<file path="src/rtl/alu_pkg.sv">
// Shared constants for the ALU execute stage.
// Contents:
//   - alu_op classes driven by main control.
//   - R-type funct field encodings.
//   - 4-bit ALU control codes produced by alu_ctl_decode and consumed by alu_exec_unit.
package alu_pkg;

  // Operation class from main control
  localparam logic [1:0] AluOpAdd   = 2'b00;  // loads/stores: address add
  localparam logic [1:0] AluOpSub   = 2'b01;  // branches: compare by subtract
  localparam logic [1:0] AluOpRtype = 2'b10;  // decode from funct
  localparam logic [1:0] AluOpAddI  = 2'b11;  // immediate add

  // R-type funct encodings (instruction bits [5:0])
  localparam logic [5:0] FunctAdd = 6'b100000;
  localparam logic [5:0] FunctSub = 6'b100010;
  localparam logic [5:0] FunctAnd = 6'b100100;
  localparam logic [5:0] FunctOr  = 6'b100101;
  localparam logic [5:0] FunctSlt = 6'b101010;
  localparam logic [5:0] FunctNor = 6'b100111;

  // ALU control codes
  localparam logic [3:0] AluCtlAnd     = 4'b0000;
  localparam logic [3:0] AluCtlOr      = 4'b0001;
  localparam logic [3:0] AluCtlAdd     = 4'b0010;
  localparam logic [3:0] AluCtlSub     = 4'b0110;
  localparam logic [3:0] AluCtlSlt     = 4'b0111;
  localparam logic [3:0] AluCtlNor     = 4'b1100;
  localparam logic [3:0] AluCtlInvalid = 4'b1111;

endpackage

</file>
<file path="src/rtl/alu_ctl_decode.sv">
// Combinational ALU control decoder.
// Maps the main-control operation class and the R-type funct field to a 4-bit ALU control code.
// Ports:
//   alu_op_i   [1:0]  operation class
//   funct_i    [5:0]  instruction bits [5:0], only used when alu_op_i is R-type
//   alu_ctl_o  [3:0]  decoded ALU control code; unknown funct decodes to INVALID
module alu_ctl_decode
  import alu_pkg::*;
(
  input  logic [1:0] alu_op_i,
  input  logic [5:0] funct_i,
  output logic [3:0] alu_ctl_o
);

  always_comb begin
    alu_ctl_o = AluCtlInvalid;
    unique case (alu_op_i)
      AluOpAdd:  alu_ctl_o = AluCtlAdd;
      AluOpSub:  alu_ctl_o = AluCtlSub;
      AluOpAddI: alu_ctl_o = AluCtlAdd;
      AluOpRtype: begin
        case (funct_i)
          FunctAdd: alu_ctl_o = AluCtlAdd;
          FunctSub: alu_ctl_o = AluCtlSub;
          FunctAnd: alu_ctl_o = AluCtlAnd;
          FunctOr:  alu_ctl_o = AluCtlOr;
          FunctSlt: alu_ctl_o = AluCtlSlt;
          FunctNor: alu_ctl_o = AluCtlNor;
          default:  alu_ctl_o = AluCtlInvalid;
        endcase
      end
      default: alu_ctl_o = AluCtlInvalid;
    endcase
  end

endmodule

</file>
<file path="src/rtl/alu_exec_unit.sv">
// ALU execute stage with registered outputs (one cycle latency).
// The stage decodes the control code, computes the ALU result, detects a zero result and
// resolves the branch-taken flag.
// Ports:
//   clk      rising-edge clock
//   rst      asynchronous active-low reset; clears all outputs immediately
//   alu_op   [1:0]        operation class from main control
//   funct    [5:0]        instruction bits [5:0]
//   a        [WIDTH-1:0]  operand A
//   b        [WIDTH-1:0]  operand B
//   branch                branch flag from main control
//   alu_ctl  [3:0]        registered control code
//   result   [WIDTH-1:0]  registered ALU result
//   zero                  registered result == 0 flag
//   pc_src                registered branch-taken flag
module alu_exec_unit
  import alu_pkg::*;
#(
  parameter int unsigned WIDTH = 32
) (
  input  logic             clk,
  input  logic             rst,
  input  logic [1:0]       alu_op,
  input  logic [5:0]       funct,
  input  logic [WIDTH-1:0] a,
  input  logic [WIDTH-1:0] b,
  input  logic             branch,
  output logic [3:0]       alu_ctl,
  output logic [WIDTH-1:0] result,
  output logic             zero,
  output logic             pc_src
);

  logic [3:0]       alu_ctl_d, alu_ctl_q;
  logic [WIDTH-1:0] result_d, result_q;
  logic             zero_d, zero_q;
  logic             pc_src_d, pc_src_q;
  logic             slt_lt;

  alu_ctl_decode u_alu_ctl_decode (
    .alu_op_i  (alu_op),
    .funct_i   (funct),
    .alu_ctl_o (alu_ctl_d)
  );

  assign slt_lt = $signed(a) < $signed(b);

  // ADD/SUB wrap modulo 2^WIDTH; no overflow indication.
  always_comb begin
    result_d = '0;
    case (alu_ctl_d)
      AluCtlAnd: result_d = a & b;
      AluCtlOr:  result_d = a | b;
      AluCtlAdd: result_d = a + b;
      AluCtlSub: result_d = a - b;
      AluCtlSlt: result_d = {{(WIDTH-1){1'b0}}, slt_lt};
      AluCtlNor: result_d = ~(a | b);
      default:   result_d = '0;
    endcase
  end

  assign zero_d   = (result_d == '0);
  assign pc_src_d = branch & zero_d;

  always_ff @(posedge clk or negedge rst) begin
    if (!rst) begin
      alu_ctl_q <= 4'b0000;
      result_q  <= '0;
      zero_q    <= 1'b0;
      pc_src_q  <= 1'b0;
    end else begin
      alu_ctl_q <= alu_ctl_d;
      result_q  <= result_d;
      zero_q    <= zero_d;
      pc_src_q  <= pc_src_d;
    end
  end

  assign alu_ctl = alu_ctl_q;
  assign result  = result_q;
  assign zero    = zero_q;
  assign pc_src  = pc_src_q;

endmodule

</file>
<file path="config.mk">
export PLATFORM = ihp-sg13g2
export DESIGN_NAME = alu_exec_unit
export DESIGN_NICKNAME = d
export VERILOG_FILES = /design/src/rtl/alu_pkg.sv /design/src/rtl/alu_ctl_decode.sv /design/src/rtl/alu_exec_unit.sv
export SDC_FILE = /design/constraint.sdc
export NUM_CORES = 1
export LEC_CHECK = 0
export ABC_AREA = 1
export BUFFER_PORTS_ARGS = -buffer_cell sg13g2_buf_2
export CAP_MARGIN = 0
export CORE_AREA = 25 25 180 183
export DETAILED_ROUTE_END_ITERATION = 6
export DIE_AREA = 0 0 205 208
export GPL_ROUTABILITY_DRIVEN = 0
export PLACE_DENSITY = 0.55
export SLEW_MARGIN = 0
export SYNTH_ARGS = -nofsm -noshare
export SYNTH_HDL_FRONTEND = slang
export SYNTH_SLANG_ARGS = --single-unit
</file>
<file path="constraint.sdc">
create_clock -name clk -period 9.6 [get_ports clk]
set_input_delay 1.92 -clock clk [delete_from_list [all_inputs] [get_ports clk]]
set_output_delay 1.92 -clock clk [all_outputs]
set_load 0.1 [all_outputs]
</file>
==> out/results.ini, run 1 <==
[status]
outcome = completed

[synthesis]
syn_nets = 854
ys_types = 33
syn_area_um2 = 8270
syn_area_per_cell_um2 = 10.6
ys_seq_elements = 38
yosysWarnings = 1
synthCells = 779
ys_seq_area_frac = 0.225

[cells_and_area]
final_cells = 912
syn_to_final_growth_pct = 15.2
fillCellCount = 1634
regArea_um2 = 1860
final_nets = 987
drive_above_1_share = 0.251
post-route-util = 0.398
multi_input_area_um2 = 5600
diodes = 0
design_area_um2 = 9520

[floorplan]
die_y_um = 208
start_util = 0.345
num_rows = 41
num_tap_cells = 0
io_pins = 113
core-area_um2 = 24000
die_x_um = 205
fp.dieArea_um2 = 42600

[routing]
drtIter0Drc = 200
route.metal4.wl_um = 612
via_per_inst = 5.61
top_layer_used = Metal4
drcViolationCount = 0
first_pass_iters = 4
detail-route-antenna-nets = 0
avgRoutedWirePerCell_um = 23.3
drt-metal2-wl_um = 10300
wl_metal3_um = 10300
routed_wirelength_um = 21200
via_count = 5119

[run]
maxCapViolCount = 0

[global_route]
antenna_found_initial = 0
grt_pass1_vias = 5207
grt_pass1_wl_um = 32900
overflow = 0
grtUsageTotal = 0.0673
grt_max_degree = 9

[critical_path]
required_ps = 9650
path_max_fanout = 8
slowest_delay_ps = 190
end_kind = flip-flop
cp_common_cell = nor2_2
critPathKind = input pin to flip-flop
cp-start-kind = input pin
crit_arrival_ps = 5050
cp_slowest_cell = buf_1

[clock_network]
clock-sinks = 38
cts_tree = done
ctsHoldBuffers = 0
root_buffer = buf_8
cts_buffers = 9
postCtsSetupRepairBufs = 0
htree_levels = 3
cts_max_path_buffers = 2
clkTransAtPathRegs_ps = 30
cts_resized = 0

[power]
vdd_drop_max_mv = 1.10
p_leak_nw = 933
p_per_area_nw_per_um2 = 60.8

[timing]
drv_fanout = 0
max_freq_mhz = 200
setup_viol = 0
final.setup.tns_ps = 0
drv_slew = 0
period_share = 0.521
slew-limit-headroom = 0.848
period_minus_slack_ps = 5000
tightest_slew_ps = 380
rsz0062_at_grt = no
hold_viol_final = 0

[placed_design]
placed_cells = 901
place_area_um2 = 9300
port_buffers = 112
dp_hpwl_um = 18200

[hold_path]
holdCritPathClass = input pin to flip-flop

[through the flow]
step	hold WS, ps	worst slack, ps	total power [mW]
final	1910	4600	0.579
after floorplan	2020	5020	0.410
after CTS	1910	4580	0.584
after detailed placement	2090	4410	0.468
after global routing	1910	4220	0.610
after global placement	2090	4420	0.469
[area by class of cell]
type | count | share of cell area
Timing Repair Buffer | 136 | 0.125
Multi-Input combinational cell | 612 | 0.588
Sequential cell | 38 | 0.196
Clock inverter | 2 | 0.00114
Inverter | 115 | 0.0676
Clock buffer | 9 | 0.0223
[cells in the mapped netlist]
cell,count,share of area
nand2_1,118,0.10
a221oi_1,15,0.026
or3_1,1,0.0015
xnor2_1,15,0.026
buf_1,8,0.0070
buf_8,2,0.0057
dfrbpq_1,38,0.23
nor2b_2,1,0.0015
xor2_1,1,0.0018
nand2b_1,25,0.027
nand3b_1,6,0.0092
a22oi_1,7,0.0092
a21oi_1,65,0.071
nor2_2,11,0.014
and2_1,4,0.0044
nor2b_1,17,0.019
inv_1,107,0.070
a21oi_2,8,0.014
inv_2,7,0.0061
nor3_1,7,0.0077
inv_4,1,0.0013
buf_2,1,0.0011
buf_4,3,0.0053
o21ai_1,41,0.045
nor4_1,1,0.0013
nand4_1,4,0.0053
nand2_2,69,0.091
a21o_1,1,0.0015
and3_1,1,0.0015
nor2_1,117,0.10
nand3_1,66,0.072
nor3_2,1,0.0020
nand2b_2,10,0.018
[kinds of logic (layout without fill, tap and decap cells)]
| kind of cell | Yosys count | in the layout | synth area share |
|---|---|---|---|
| AND/OR/NAND/NOR | 459 | 459 | 0.482 |
| AO/OA/AOI/OAI | 137 | 137 | 0.167 |
| buffers and inverters | 129 | 262 | 0.0970 |
| flip-flops | 38 | 38 | 0.225 |
| XOR/XNOR | 16 | 16 | 0.0281 |
[path summary, 6_finish.rpt]
kind	slack, ps	depth (start not counted)	end	start
min in group asynchronous	2000	1	result[6]	rst
min	1910	3	pc_src	branch
max	4600	33	pc_src	funct[5]
max in group asynchronous	6860	4	result[20]	rst
[power breakdown]
group          total (mW)  switching, mW  internal, mW
combinational       0.223          0.162        0.0606
sequential          0.242        0.00320         0.238
clock               0.114         0.0443        0.0693
total               0.579          0.210         0.368
[critical path, delay by kind of cell]
family          cells  cell delay [ps]
simple gates       26             2340
compound gates      2              310
buf+inv             5              470
[sequential cells by signal, summed over array words and instances, names as in the netlist]
signal	cells
alu_ctl	4
pc_src	1
result	32
zero	1
[per-layer routing]
| metal | vias up | GRT usage |
|---|---|---|
| Metal1 | 2791 | - |
| Metal2 | 2252 | 0.153 |
| Metal3 | 76 | 0.118 |
| Metal4 | 0 | 0.00221 |
| Metal5 | - | 0 |
[placed cells by master, fill, tap and decap left out, drive strengths merged]
master	n
nand2	187
buf	145
nor2	128
inv	117
a21oi	73
nand3	66
o21ai	41
dfrbpq	38
nand2b	35
nor2b	18
xnor2	15
a221oi	15
nor3	8
a22oi	7
nand3b	6
and2	4
nand4	4
a21o	1
and3	1
xor2	1
nor4	1
or3	1
(Power assumes the default switching activity.)
==> run 2: changes to the inputs <==
Settings changed: ABC_AREA 1 to 0, CORE_AREA 25 25 180 183 to 25 25 217 220, DIE_AREA 0 0 205 208 to 0 0 242 245, PLACE_DENSITY 0.55 to 0.54.
Clock period 9.6 ns to 4.25 ns, I/O delays scaled along.
==> run 2 against run 1 <==
Synthesized cell count is 44% higher. Largest cell class unchanged. Die area increased by 39%. Largest power group is now combinational logic. First-iteration DRC count grew to 2.6 times the previous value.
==> out/results.ini, run 2 <==
[status]
outcome = completed

[routing]
detail-route-antenna-nets = 0
via_count = 8535
routed_wirelength_um = 38600
avgRoutedWirePerCell_um = 31.7
first_pass_iters = 5
drtIter0Drc = 511
drcViolationCount = 0
via_per_inst = 7.02

[critical_path]
cp_slowest_cell = o21ai_1
required_ps = 4280
path_cells = buf_2, buf_1, xnor2_1, or4_1, nand4_1, nand3_1, nand3b_1, o21ai_1, or4_1, a21oi_1, nor4_2, nand4_1, nor4_2, nand4_1, nor4_1
critPathTopFamily = simple AND/OR/NAND/NOR gates
critPathKind = input pin to flip-flop
end_kind = flip-flop
cp_common_cell = nand4_1
crit_buf_inv = 2
crit_arrival_ps = 3640
cp-start-kind = input pin
path_max_fanout = 7
slowest_delay_ps = 320

[timing]
setup_viol = 0
hold_slack_ps = 834
max_freq_mhz = 277
drv_fanout = 0
rsz0062_at_grt = no
final.setup.tns_ps = 0
slew-limit-headroom = 0.726
fin_ws_ps = 638
drv_slew = 0
period_minus_slack_ps = 3610
tightest_slew_ps = 688
period_share = 0.850
hold_viol_final = 0

[cells_and_area]
regArea_um2 = 1860
largest_reg_flops = 32
design_area_um2 = 13200
diodes = 0
drive_above_1_share = 0.128
final_common_cell = o21ai_1
post-route-util = 0.359
fillCellCount = 2594
final_cells = 1216
syn_to_final_growth_pct = 4.21
final_cell_mix = o21ai_1 (115), buf_2 (113), nor2_1 (112), a21oi_1 (93), nand2_1 (89)
multi_input_area_um2 = 9260
final_nets = 1291

[floorplan]
die_y_um = 245
fp.dieArea_um2 = 59300
start_util = 0.344
num_rows = 51
io_pins = 113
core-area_um2 = 36900
die_x_um = 242
num_tap_cells = 0

[global_route]
grt_max_degree = 9
overflow = 0
grt_pass1_wl_um = 57600
antenna_found_initial = 0
grtUsageTotal = 0.0831
grt_pass1_vias = 8488

[run]
maxCapViolCount = 0

[clock_network]
postCtsSetupRepairBufs = 0
root_buffer = buf_8
cts_resized = 0
ctsHoldBuffers = 0
cts_max_path_buffers = 2
cts_tree = done
cts_buffers = 9
clkTransAtPathRegs_ps = 20
htree_levels = 3
clock-sinks = 38

[synthesis]
syn_area_per_cell_um2 = 11.3
syn_nets = 1198
ys_seq_area_frac = 0.147
ys_seq_elements = 38
synthCells = 1123
syn_area_um2 = 12700
yosysWarnings = 1
synth.top_cell.area_share = 0.147
ys_types = 38
synth_ff_type = dfrbpq_1
synth_common_cells = o21ai_1 (115), nor2_1 (112), a21oi_1 (93)
yosysMostFrequentCell = o21ai_1
synth_area_leaders = dfrbpq_1 (15%), o21ai_1 (8.2%), a21oi_1 (6.6%)
synth_top_area_cell = dfrbpq_1

[placed_design]
port_buffers = 112
dp_hpwl_um = 32300
post-place-ws_ps = 500
placed_cells = 1205
place_area_um2 = 13000

[power]
p_leak_nw = 1500
power_mw = 1.57
vdd_drop_max_mv = 2.75
p_per_area_nw_per_um2 = 118

[hold_path]
hold_depth = 3
worstHoldStart = branch
holdCritPathClass = input pin to flip-flop
min_to = pc_src

==> run 2: cell type report <==
type,count,share of cell area
multi-input combinational,922,0.700
sequential,38,0.141
timing repair buffer,194,0.122
inverter,51,0.0211
clock buffer,9,0.0160
clock inverter,2,0.000822
==> run 2: layer usage <==
metal   global-route usage  wire [µm]  vias up
Metal2               0.181      17600     4034
Metal3               0.151      19300      288
Metal1                   -          -     4207
Metal5                   0         23        -
Metal4             0.00260       1640        6
==> run 2: worst max-delay path by stage <==
stage / slack (ps) / from / cells past startpoint / endpoint
floorplan: 1300 / alu_op[0] / 16 / zero
detailed placement: 500 / a[10] / 15 / zero
finish: 640 / b[12] / 15 / zero
global placement: 440 / a[10] / 15 / pc_src
global route: 400 / a[10] / 15 / zero
CTS: 680 / a[10] / 15 / zero
==> run 2: kinds of logic (layout without fill, tap and decap cells) <==
logic type             Yosys count  after routing  synth area share
AND/OR/NAND/NOR                550            550             0.403
XOR/XNOR                        36             36            0.0411
flip-flops                      38             38             0.147
AO/OA/AOI/OAI                  323            323             0.266
multiplexers                    13             13            0.0186
buffers and inverters          163            256             0.124
==> run 2: where the power goes <==
| part | internal, mW | switching (mW) | total [mW] |
|---|---|---|---|
| Clock | 0.157 | 0.101 | 0.259 |
| Sequential | 0.550 | 0.0118 | 0.562 |
| Combinational | 0.213 | 0.533 | 0.747 |
==> run 3: changes to the inputs <==
Settings changed: PLACE_DENSITY 0.54 to 0.53.
Clock period 4.25 ns to 3.35 ns, I/O delays scaled along.
==> run 3 against run 2 <==
Power rose by 28%. Worst setup slack lost 420 ps. Via count increased by 3.5%. Combinational power up 30%. Critical path type unchanged.
==> out/results.ini, run 3 (synthesis gave the netlist of run 2 again) <==
[critical_path]
end_kind = flip-flop
crit_path_end = zero
crit_buf_inv = 3
cp_slowest_cell = nor4_1
cp_common_cell = nor4_1
cp-start-kind = input pin
critPathTopFamily = simple AND/OR/NAND/NOR gates
path_depth = 16
startpoint = funct[0]
crit_arrival_ps = 3170
path_max_fanout = 8
critPathKind = input pin to flip-flop
required_ps = 3380
slowest_delay_ps = 260
path_cells = buf_2, nand2b_1, or4_1, nand2_1, buf_1, nand2_1, buf_2, nor2_1, nor4_1, nand3b_1, or4_1, nor4_1, nand4_1, nor4_2, nand4_1, nor4_1

[floorplan]
fp.dieArea_um2 = 59300
num_rows = 51
num_tap_cells = 0
start_util = 0.344
io_pins = 113
core-area_um2 = 36900
die_y_um = 245
die_x_um = 242

[routing]
first_pass_iters = 4
drcViolationCount = 0
via_per_inst = 7.03
drtIter0Drc = 677
drt-metal2-wl_um = 17900
routed_wirelength_um = 39800
route.metal4.wl_um = 2120
wl_metal3_um = 19700
avgRoutedWirePerCell_um = 31.7
detail-route-antenna-nets = 0
via_count = 8832

[global_route]
overflow = 0
grt_pass1_wl_um = 59500
grt_max_degree = 9
grt_pass1_vias = 8517
antenna_found_initial = 0
grtUsageTotal = 0.0863

[clock_network]
htree_levels = 3
clock-sinks = 38
clkTransAtPathRegs_ps = 30
postCtsSetupRepairBufs = 0
cts_buffers = 9
cts_max_path_buffers = 2
root_buffer = buf_8
cts_tree = done
ctsHoldBuffers = 0
cts_resized = 0

[cells_and_area]
drive_above_1_share = 0.131
syn_to_final_growth_pct = 6.70
final_common_cell = buf_2
largest_reg_flops = 32
multi_input_area_um2 = 9260
final_nets = 1331
final_cells = 1256
regArea_um2 = 1860
design_area_um2 = 13600
fillCellCount = 2569
diodes = 0
final_cell_mix = buf_2 (119), o21ai_1 (115), buf_1 (113), nor2_1 (112), a21oi_1 (93)

[timing]
setup_viol = 0
rsz0062_at_grt = no
tightest_slew_ps = 578
max_freq_mhz = 319
period_minus_slack_ps = 3130
hold_slack_ps = 685
drv_slew = 0
hold_viol_final = 0
period_share = 0.935
slew-limit-headroom = 0.769
drv_fanout = 0

[placed_design]
placed_cells = 1245
place_area_um2 = 13300
dp_hpwl_um = 33600
port_buffers = 112

[status]
outcome = completed

[run]
maxCapViolCount = 0

[power]
vdd_drop_max_mv = 2.76
p_leak_nw = 1490
p_per_area_nw_per_um2 = 148

[hold_path]
holdCritPathClass = input pin to flip-flop
worstHoldStart = branch

run 3: layer usage:
layer | vias to the layer above | part of all wire | GRT usage
Metal1 | 4291 | - | -
Metal2 | 4214 | 0.45 | 0.196
Metal3 | 325 | 0.50 | 0.152
Metal4 | 2 | 0.053 | 0.000577
Metal5 | - | 0.00025 | 0
run 3: worst min-delay path: stages:
cell and delay [ps]:
buf_2 60, inv_1 50, nor4_1 50
run 3: area by class of cell:
| cell class | count | share of cell area |
|---|---|---|
| Clock inverter | 2 | 0.000803 |
| Sequential cell | 38 | 0.137 |
| Clock buffer | 9 | 0.0157 |
| Timing Repair Buffer | 234 | 0.142 |
| Inverter | 51 | 0.0206 |
| Multi-Input combinational cell | 922 | 0.683 |
run 3: stage by stage:
stage | utilization | TNS (ps) | setup WS, ps | power (mW)
2_1_floorplan | - | 0 | 580 | 1.44
3_3_place_gp | 0.361 | -5.05 | -4.61 | 1.68
3_5_place_dp | 0.361 | 0 | 4.11 | 1.68
4_1_cts | 0.367 | 0 | 185 | 2.01
5_1_grt | 0.367 | 0 | 76.7 | 2.11
6_report | 0.367 | 0 | 217 | 2.01
run 3: power breakdown:
part | switching, mW | internal [mW] | total, mW
clock network | 0.130 | 0.199 | 0.330
registers | 0.0111 | 0.698 | 0.709
logic | 0.692 | 0.281 | 0.973
total | 0.833 | 1.18 | 2.01
run 3: worst min path at each step:
stage | endpoint | slack, ps | cells past startpoint
4_1_cts | pc_src | 670 | 3
3_3_place_gp | pc_src | 870 | 3
6_report | pc_src | 680 | 3
2_1_floorplan | pc_src | 760 | 2
3_5_place_dp | pc_src | 870 | 3
5_1_grt | pc_src | 680 | 3
